$ cat src/rtl/avalon_st_arbiter.sv
// Round-robin arbiter sharing one Avalon-ST sink between N sources.
// Each grant carries a bounded burst into a single registered output stage.
module avalon_st_arbiter #(
    parameter int N         = 4,
    parameter int DATA_W    = 8,
    parameter int MAX_BURST = 4
) (
    input  logic                  clk,
    input  logic                  resetn,
    input  logic [N-1:0]          src_valid,
    input  logic [N*DATA_W-1:0]   src_data,
    output logic [N-1:0]          src_ready,
    output logic                  snk_valid,
    output logic [DATA_W-1:0]     snk_data,
    input  logic                  snk_ready,
    output logic [N-1:0]          grant,
    output logic                  busy
);

    localparam int IDX_W = (N > 1) ? $clog2(N) : 1;
    localparam int CNT_W = (MAX_BURST > 1) ? $clog2(MAX_BURST) : 1;

    typedef enum logic {IDLE, GRANT} state_t;

    state_t             state;
    logic [IDX_W-1:0]   ptr;
    logic [IDX_W-1:0]   owner;
    logic [CNT_W-1:0]   cnt;

    logic [IDX_W-1:0]   winner;
    logic [IDX_W-1:0]   idx;
    logic               any_req;
    logic [N-1:0]       winner_oh;
    logic [DATA_W-1:0]  sel_data;
    logic               out_free;
    logic               xfer;
    logic               last_beat;

    // Search downward over offsets so the smallest offset from ptr+1 is the last, winning, write.
    // NOTE: every signal assigned in always_comb gets a default first so no latch is inferred.
    always_comb begin
        winner    = '0;
        any_req   = 1'b0;
        idx       = '0;
        winner_oh = '0;
        for (int k = N; k >= 1; k--) begin
            idx = IDX_W'((int'(ptr) + k) % N);
            if (src_valid[idx]) begin
                winner  = idx;
                any_req = 1'b1;
            end
        end
        winner_oh[winner] = 1'b1;
    end

    always_comb begin
        sel_data = '0;
        for (int i = 0; i < N; i++) begin
            if (owner == IDX_W'(i)) begin
                sel_data = src_data[i*DATA_W +: DATA_W];
            end
        end
    end

    // Ready depends only on registered state and snk_ready, never on src_valid.
    assign out_free  = !snk_valid || snk_ready;
    assign src_ready = grant & {N{out_free}};
    assign xfer      = (state == GRANT) && src_valid[owner] && out_free;
    assign last_beat = (cnt == CNT_W'(MAX_BURST - 1));
    assign busy      = (|grant) || snk_valid;

    // NOTE: sequential state uses non-blocking assignments so every register samples pre-edge values.
    always_ff @(posedge clk or negedge resetn) begin
        if (!resetn) begin
            state     <= IDLE;
            grant     <= '0;
            ptr       <= IDX_W'(N - 1);
            owner     <= '0;
            cnt       <= '0;
            snk_valid <= 1'b0;
            snk_data  <= '0;
        end else begin
            // Output stage drains independently of the arbitration state.
            if (xfer) begin
                snk_valid <= 1'b1;
                snk_data  <= sel_data;
            end else if (snk_ready) begin
                snk_valid <= 1'b0;
            end

            case (state)
                IDLE: begin
                    if (any_req) begin
                        grant <= winner_oh;
                        owner <= winner;
                        cnt   <= '0;
                        state <= GRANT;
                    end
                end
                GRANT: begin
                    if (!src_valid[owner] || (xfer && last_beat)) begin
                        grant <= '0;
                        ptr   <= owner;
                        state <= IDLE;
                    end else if (xfer) begin
                        cnt <= cnt + 1'b1;
                    end
                end
                default: state <= IDLE;
            endcase
        end
    end

endmodule

$ cat config.mk
export PLATFORM = ihp-sg13g2
export DESIGN_NAME = avalon_st_arbiter
export DESIGN_NICKNAME = d
export VERILOG_FILES = /design/src/rtl/avalon_st_arbiter.sv
export SDC_FILE = /design/constraint.sdc
export NUM_CORES = 1
export LEC_CHECK = 0
export BUFFER_PORTS_ARGS = -buffer_cell sg13g2_buf_1
export CORE_MARGIN = 25
export CORE_UTILIZATION = 53
export CTS_CLUSTER_DIAMETER = 60
export DETAILED_ROUTE_END_ITERATION = 10
export GPL_ROUTABILITY_DRIVEN = 0
export PLACE_DENSITY = 0.87
export SLEW_MARGIN = 20
export SYNTH_ARGS = -nofsm -noshare
export SYNTH_HDL_FRONTEND = slang
export SYNTH_SLANG_ARGS = --single-unit
$ cat constraint.sdc
create_clock -name clk -period 3.2 [get_ports clk]
set_input_delay 0.64 -clock clk [delete_from_list [all_inputs] [get_ports clk]]
set_output_delay 0.64 -clock clk [all_outputs]
set_load 0.005 [all_outputs]
==> results.toml, run 1 <==
[die]
die_h_um = 115
io_pins = 57
placementRows = 16
dieArea_sq_mm = 0.0131
die_x_um = 115
start_util_pct = 57.1
core-area_sq_mm = 0.00386
nWellTaps = 0

[min_path]
min-delay-start = "snk_data[1]$_DFFE_PN0P_"
min_path_cells = 1
hold_class = "reg2reg"

[clocking]
cts_buffer_depth = 2
ctsRootBufferMaster = "buf_2"
ctsResizeCount = 0
cts_setup_buffers = 0
cts.htree.levels = 2
cts_tree = "built"
hold_buffers = 0
clk_latency_ns = 0.19
cts_buffers = 5
cts.sinks = 20
cts.clk_slew.worst_paths_ns = 0.05

[cells_and_area]
nNetsFinal = 213
drive_above_1_share_pct = 4.07
fillCellCount = 175
fin_util_pct = 68.0
final_cells = 172
area.growth.synth_to_final_pct = 19.1
diodes = 0

[sta]
fmax_mhz = 583
setup_viol = 0
finClkSkew_ns = 0.00686
tns_ns = 0
fin_crit_sh_pct = 53.6
worstMarginPinSlew_ns = 0.389
relSlewSlack_pct = 84.5
hold_viol = 0
period_minus_slack_ns = 1.72
rsz0062_at_grt = "no"
finalMaxSlewViolations = 0
drv_fanout = 0

[critical_path]
cp_slowest_cell = "nand2b_1"
crit_top_cell = "buf_1"
cpLargestDelayFamily = "simple AND/OR/NAND/NOR gates"
path_class = "in2out"
cpPeakStageDelay_ns = 0.17
critPathLaunch = "snk_ready"
crit_chain = "buf_1 -> nand2b_1 -> and2_1 -> buf_1"
cp-start-kind = "input port"
endpoint_kind = "primary output"
crit_buf_inv = 2
reg2regPathDepth = 4
path_depth = 4
required_ns = 2.56
cp_data_arrival_time_ns = 1.08
cp_max_fo = 6
r2r_start = "owner[0]$_DFFE_PN0P_"

[yosys]
ys_warn_count = 1
synth.avg_cell_area_sq_um = 20.2
syn_inst = 109
synth_seq_area_share_pct = 44.4
ys_types = 23
syn_nets = 148
synthesis.area_sq_mm = 0.00221
yosys_register_bits = 20

[detailed_routing]
drt_iter0_drc = 85
ant_nets = 0
drt-vias-per-instance = 5.89
routed_wl_um = 5000
drt_pass1_iterations = 4
wl_per_cell_um = 29.0
drcViolationCount = 0
vias = 1013

[grt]
grt_use_total_pct = 5.38
grt_first_pass_wirelength_um = 7440
grt_overflow = 0
antenna_found_initial = 0
grt_max_degree = 9
first_global_vias = 1073

[run_status]
status = "completed"

[place]
io_buffer_count = 56
dp_cells = 167
hpwl_um = 4340

[job]
max_cap_violations = 0

[power_and_ir_drop]
p_leak_uw = 0.0943
p_total_uw = 1140
irDropWorstVdd_mv = 2.66
powerDensity_mw_per_mm2 = 434
## where the power goes
group / total (uW) / internal [uW] / switching (uW)
Combinational: 488 / 282 / 205
Clock: 81.9 / 31.1 / 50.7
Sequential: 571 / 510 / 60.1
## layout make-up
class,instances,area [sq um],share of cell area [%]
Inverter,6,32.7,1.24
Timing Repair Buffer,63,457,17.4
Clock buffer,5,45.4,1.73
Multi-Input combinational cell,78,1110,42.3
Sequential cell,20,980,37.3
## per-stage QoR
| stage | area, sq um | hold WS (ns) | setup slack [ns] |
|---|---|---|---|
| 2_1_floorplan | 2210 | 0.290 | 1.69 |
| 3_3_place_gp | 2580 | 0.308 | 1.54 |
| 3_5_place_dp | 2580 | 0.309 | 1.48 |
| 4_1_cts | 2630 | 0.322 | 1.48 |
| 5_1_grt | 2630 | 0.334 | 1.44 |
| 6_report | 2630 | 0.320 | 1.48 |
## Yosys cell counts
master     n  area, sq um
nand3_1    1         9.07
mux4_1     9          343
mux2_1    11          200
buf_16     1         45.4
buf_4      1         14.5
nor4_2     1         21.8
and2_1     6         54.4
buf_1      3         21.8
dfrbpq_1  20          980
a21o_1     6         76.2
nor2b_1    3         27.2
nand2_1    3         21.8
a221oi_1   2         29.0
nor4_1     2         21.8
nor2_1     5         36.3
inv_1      6         32.7
nand3b_1   1         12.7
and3_1     1         12.7
nand2b_1   5         45.4
a21oi_1    1         9.07
nand2_2    1         10.9
or2_1      2         18.1
o21ai_1   18          163
## final timing paths
path	end	slack (ns)
worst min register to register	snk_data[1]$_DFFE_PN0P_	0.32
worst max register to register	snk_data[4]$_DFFE_PN0P_	2.05
worst max-delay path	src_ready[1]	1.48
max in group asynchronous	cnt[0]$_DFFE_PN0P_	2.17
min in group asynchronous	snk_data[0]$_DFFE_PN0P_	0.74
worst min-delay path	snk_data[1]$_DFFE_PN0P_	0.32
## flip-flops by register name, summed over array words and instances (netlist names)
name       flops
snk_valid      1
grant          4
state          1
cnt            2
ptr            2
snk_data       8
owner          2
## placed cells by master, fill, tap and decap left out
| master | netlist | routed |
|---|---|---|
| buf_1 | 3 | 63 |
| dfrbpq_1 | 20 | 20 |
| o21ai_1 | 18 | 18 |
| mux2_1 | 11 | 11 |
| mux4_1 | 9 | 9 |
| and2_1 | 6 | 6 |
| inv_1 | 6 | 6 |
| a21o_1 | 6 | 6 |
| nand2b_1 | 5 | 5 |
| nor2_1 | 5 | 5 |
| buf_2 | 0 | 5 |
| nor2b_1 | 3 | 3 |
| nand2_1 | 3 | 3 |
| nor4_1 | 2 | 2 |
| or2_1 | 2 | 2 |
| a221oi_1 | 2 | 2 |
| nor4_2 | 1 | 1 |
| nand3_1 | 1 | 1 |
| nand3b_1 | 1 | 1 |
| and3_1 | 1 | 1 |
| nand2_2 | 1 | 1 |
| a21oi_1 | 1 | 1 |
## metal layers
metal | vias up | wire length (um) | part of all wire (%) | GRT usage [%]
Metal2 | 436 | 2830 | 57 | 14.4
Metal1 | 551 | - | - | -
Metal3 | 26 | 2060 | 41 | 7.88
Metal5 | - | 0 | 0 | 0
Metal4 | 0 | 100 | 2.0 | 0
## kinds of logic (layout without fill, tap and decap cells)
family          Yosys count  after routing  synth area share, %
simple gates             31             31                 13.2
compound gates           27             27                 12.6
mux                      20             20                 24.6
flops                    20             20                 44.4
buf+inv                  11             74                 5.18
(Power assumes the default switching activity.)
==> inputs of run 2 (changes only) <==
--- a/config.mk
+++ b/config.mk
@@ -5,13 +5,14 @@
 export SDC_FILE = /design/constraint.sdc
 export NUM_CORES = 1
 export LEC_CHECK = 0
+export ABC_AREA = 1
 export BUFFER_PORTS_ARGS = -buffer_cell sg13g2_buf_1
 export CORE_MARGIN = 25
-export CORE_UTILIZATION = 53
+export CORE_UTILIZATION = 45
 export CTS_CLUSTER_DIAMETER = 60
 export DETAILED_ROUTE_END_ITERATION = 10
 export GPL_ROUTABILITY_DRIVEN = 0
-export PLACE_DENSITY = 0.87
+export PLACE_DENSITY = 0.78
 export SLEW_MARGIN = 20
 export SYNTH_ARGS = -nofsm -noshare
 export SYNTH_HDL_FRONTEND = slang
==> constraint.sdc (replaced) <==
create_clock -name clk -period 1.56 [get_ports clk]
set_input_delay 0.312 -clock clk [delete_from_list [all_inputs] [get_ports clk]]
set_output_delay 0.312 -clock clk [all_outputs]
set_load 0.005 [all_outputs]
==> run 2 against run 1 <==
Net effect:
- combinational power is 110% higher
- die area up 11%
- hold slack lost 0.027 ns
- core utilization down 10 points
- largest cell class unchanged
==> results.toml, run 2 <==
[run_status]
status = "completed"

[cells_and_area]
nNetsFinal = 272
largest_reg_flops = 8
drive_above_1_share_pct = 9.52
reg.largest.list = "snk_data x8, grant x4"
area.growth.synth_to_final_pct = 23.3
diodes = 0
layout_commonest_cell = "buf_1"
fin_util_pct = 57.9
mostFrequentLayoutCells = "buf_1 (67), nand2_1 (32), dfrbpq_1 (20)"
top_register = "snk_data"
stdcell_area_sq_mm = 0.00276

[place]
hpwl_um = 4450
placed_cell_area_sq_mm = 0.00269
io_buffer_count = 56
dp_slack_ns = 0.227

[yosys]
synthTopCellsByCount = "nand2_1 (32), dfrbpq_1 (20), a22oi_1 (16)"
synth.avg_cell_area_sq_um = 13.9
syn_nets = 200
ys_types = 20
ys.flop_type = "dfrbpq_1"
synth_top_area_cell = "dfrbpq_1"
yosys_register_bits = 20
synth_seq_area_share_pct = 43.8
ys_warn_count = 1
synth.most_common_cell = "nand2_1"
yosysTopAreaCellShare_pct = 43.8
synthTopCellsByArea = "dfrbpq_1 (44%), nand2_1 (10%), a22oi_1 (7.8%), a21oi_1 (5.3%), a21o_1 (5.1%)"
synthesis.area_sq_mm = 0.00224
syn_inst = 161

[min_path]
hold_class = "reg2reg"

[clocking]
cts.clk_slew.worst_paths_ns = 0.04
ctsRootBufferMaster = "buf_4"
hold_buffers = 0
cts_tree = "built"
cts.sinks = 20
cts_buffers = 5
cts.htree.levels = 2
clk_latency_ns = 0.18
cts_setup_buffers = 0
ctsResizeCount = 0
cts_buffer_depth = 2

[grt]
use_metal4_pct = 0
grt_use_metal2_pct = 13.0
grt-busiest-layer = "Metal2"
use_metal3_pct = 8.02
grt_overflow = 0
grt_max_degree = 9
grt_use_total_pct = 5.12
antenna_found_initial = 0
grt_first_pass_wirelength_um = 8070
first_global_vias = 1271

[critical_path]
endpoint_kind = "flip-flop"
required_ns = 1.62
cp_max_fo = 7
cp_data_arrival_time_ns = 1.39
cp-start-kind = "flip-flop"
path_class = "reg2reg"

[die]
die_h_um = 121
io_pins = 57
core-area_sq_mm = 0.00477
start_util_pct = 47.0
placementRows = 18
dieArea_sq_mm = 0.0145
die_x_um = 121
nWellTaps = 0

[sta]
setup_viol = 0
hold_viol = 0
rsz0062_at_grt = "no"
fin_crit_sh_pct = 85.5
tns_ns = 0
holdWs_ns = 0.293
finClkSkew_ns = 0.00273
drv_fanout = 0
fmax_mhz = 749
finalMaxSlewViolations = 0
finalWorstSetupSlack_ns = 0.226
worstMarginPinSlew_ns = 0.270
relSlewSlack_pct = 89.2
period_minus_slack_ns = 1.33

[detailed_routing]
drt_pass1_iterations = 4
ant_nets = 0
drcViolationCount = 0
vias = 1231
wl_per_cell_um = 22.6
drt_iter0_drc = 69
drt-vias-per-instance = 5.33
routed_wl_um = 5220

[job]
max_cap_violations = 0

[power_and_ir_drop]
powerDensity_mw_per_mm2 = 861
p_leak_uw = 0.137
irDropWorstVdd_mv = 5.84
[run 2: cell count changes after synthesis, moves of 5 or more]
cell,change
a21oi_1,+12
a22oi_1,+16
and2_1,-6
inv_1,+8
mux2_1,-11
mux4_1,-9
nand2_1,+29
nand2_2,+7
nand3_1,+8
nor2_1,+8
nor2_2,+5
o21ai_1,-13
[run 2: routing by layer]
layer | up-vias | routed length, um
Metal5 | - | 0
Metal4 | 0 | 46
Metal3 | 14 | 2290
Metal2 | 520 | 2880
Metal1 | 697 | -
[run 2: kinds of logic after synthesis]
family,Yosys count,synth area share [%]
AO/OA/AOI/OAI,43,20.2
flip-flops,20,43.8
XOR/XNOR,2,1.30
AND/OR/NAND/NOR,76,28.2
buffers and inverters,20,6.57
[run 2: critical path: stages, from the launching register on]
cell and delay [ns]:
dfrbpq_1 0.25, buf_1 0.17, nor2_1 0.07, nor2_1 0.08
nand2_1 0.10, inv_1 0.05, a21oi_1 0.17, inv_2 0.10
o21ai_1 0.08, a21oi_1 0.08, nor2_1 0.04
[run 2: worst paths after layout]
path / depth (start not counted) / from / end / slack (ns)
max reg2reg: 10 / ptr[0]$_DFFE_PN1P_ / cnt[1]$_DFFE_PN0P_ / 0.23
min reg2reg: 2 / cnt[1]$_DFFE_PN0P_ / cnt[1]$_DFFE_PN0P_ / 0.29
max: 10 / ptr[0]$_DFFE_PN1P_ / cnt[1]$_DFFE_PN0P_ / 0.23
max in group asynchronous: 2 / resetn / grant[0]$_DFFE_PN0P_ / 0.91
min in group asynchronous: 1 / resetn / owner[0]$_DFFE_PN0P_ / 0.42
min: 2 / cnt[1]$_DFFE_PN0P_ / cnt[1]$_DFFE_PN0P_ / 0.29
[run 2: stage by stage]
stage	std cells	power (uW)
finish	231	2380
detailed placement	226	2170
floorplan	161	1860
global placement	226	2150
global route	231	2560
CTS	231	2390
[run 2: layout make-up]
| cell class | instances | area [sq um] |
|---|---|---|
| inverters | 18 | 109 |
| fillers | 276 | 2010 |
| flip-flops and latches | 20 | 980 |
| repair buffers | 67 | 486 |
| multi-input cells | 121 | 1110 |
| clock buffers | 5 | 72.6 |
[run 2: power breakdown]
| part | switching, uW | internal (uW) |
|---|---|---|
| Combinational | 606 | 423 |
| Clock | 104 | 118 |
| Sequential | 111 | 1020 |
| Total | 820 | 1560 |
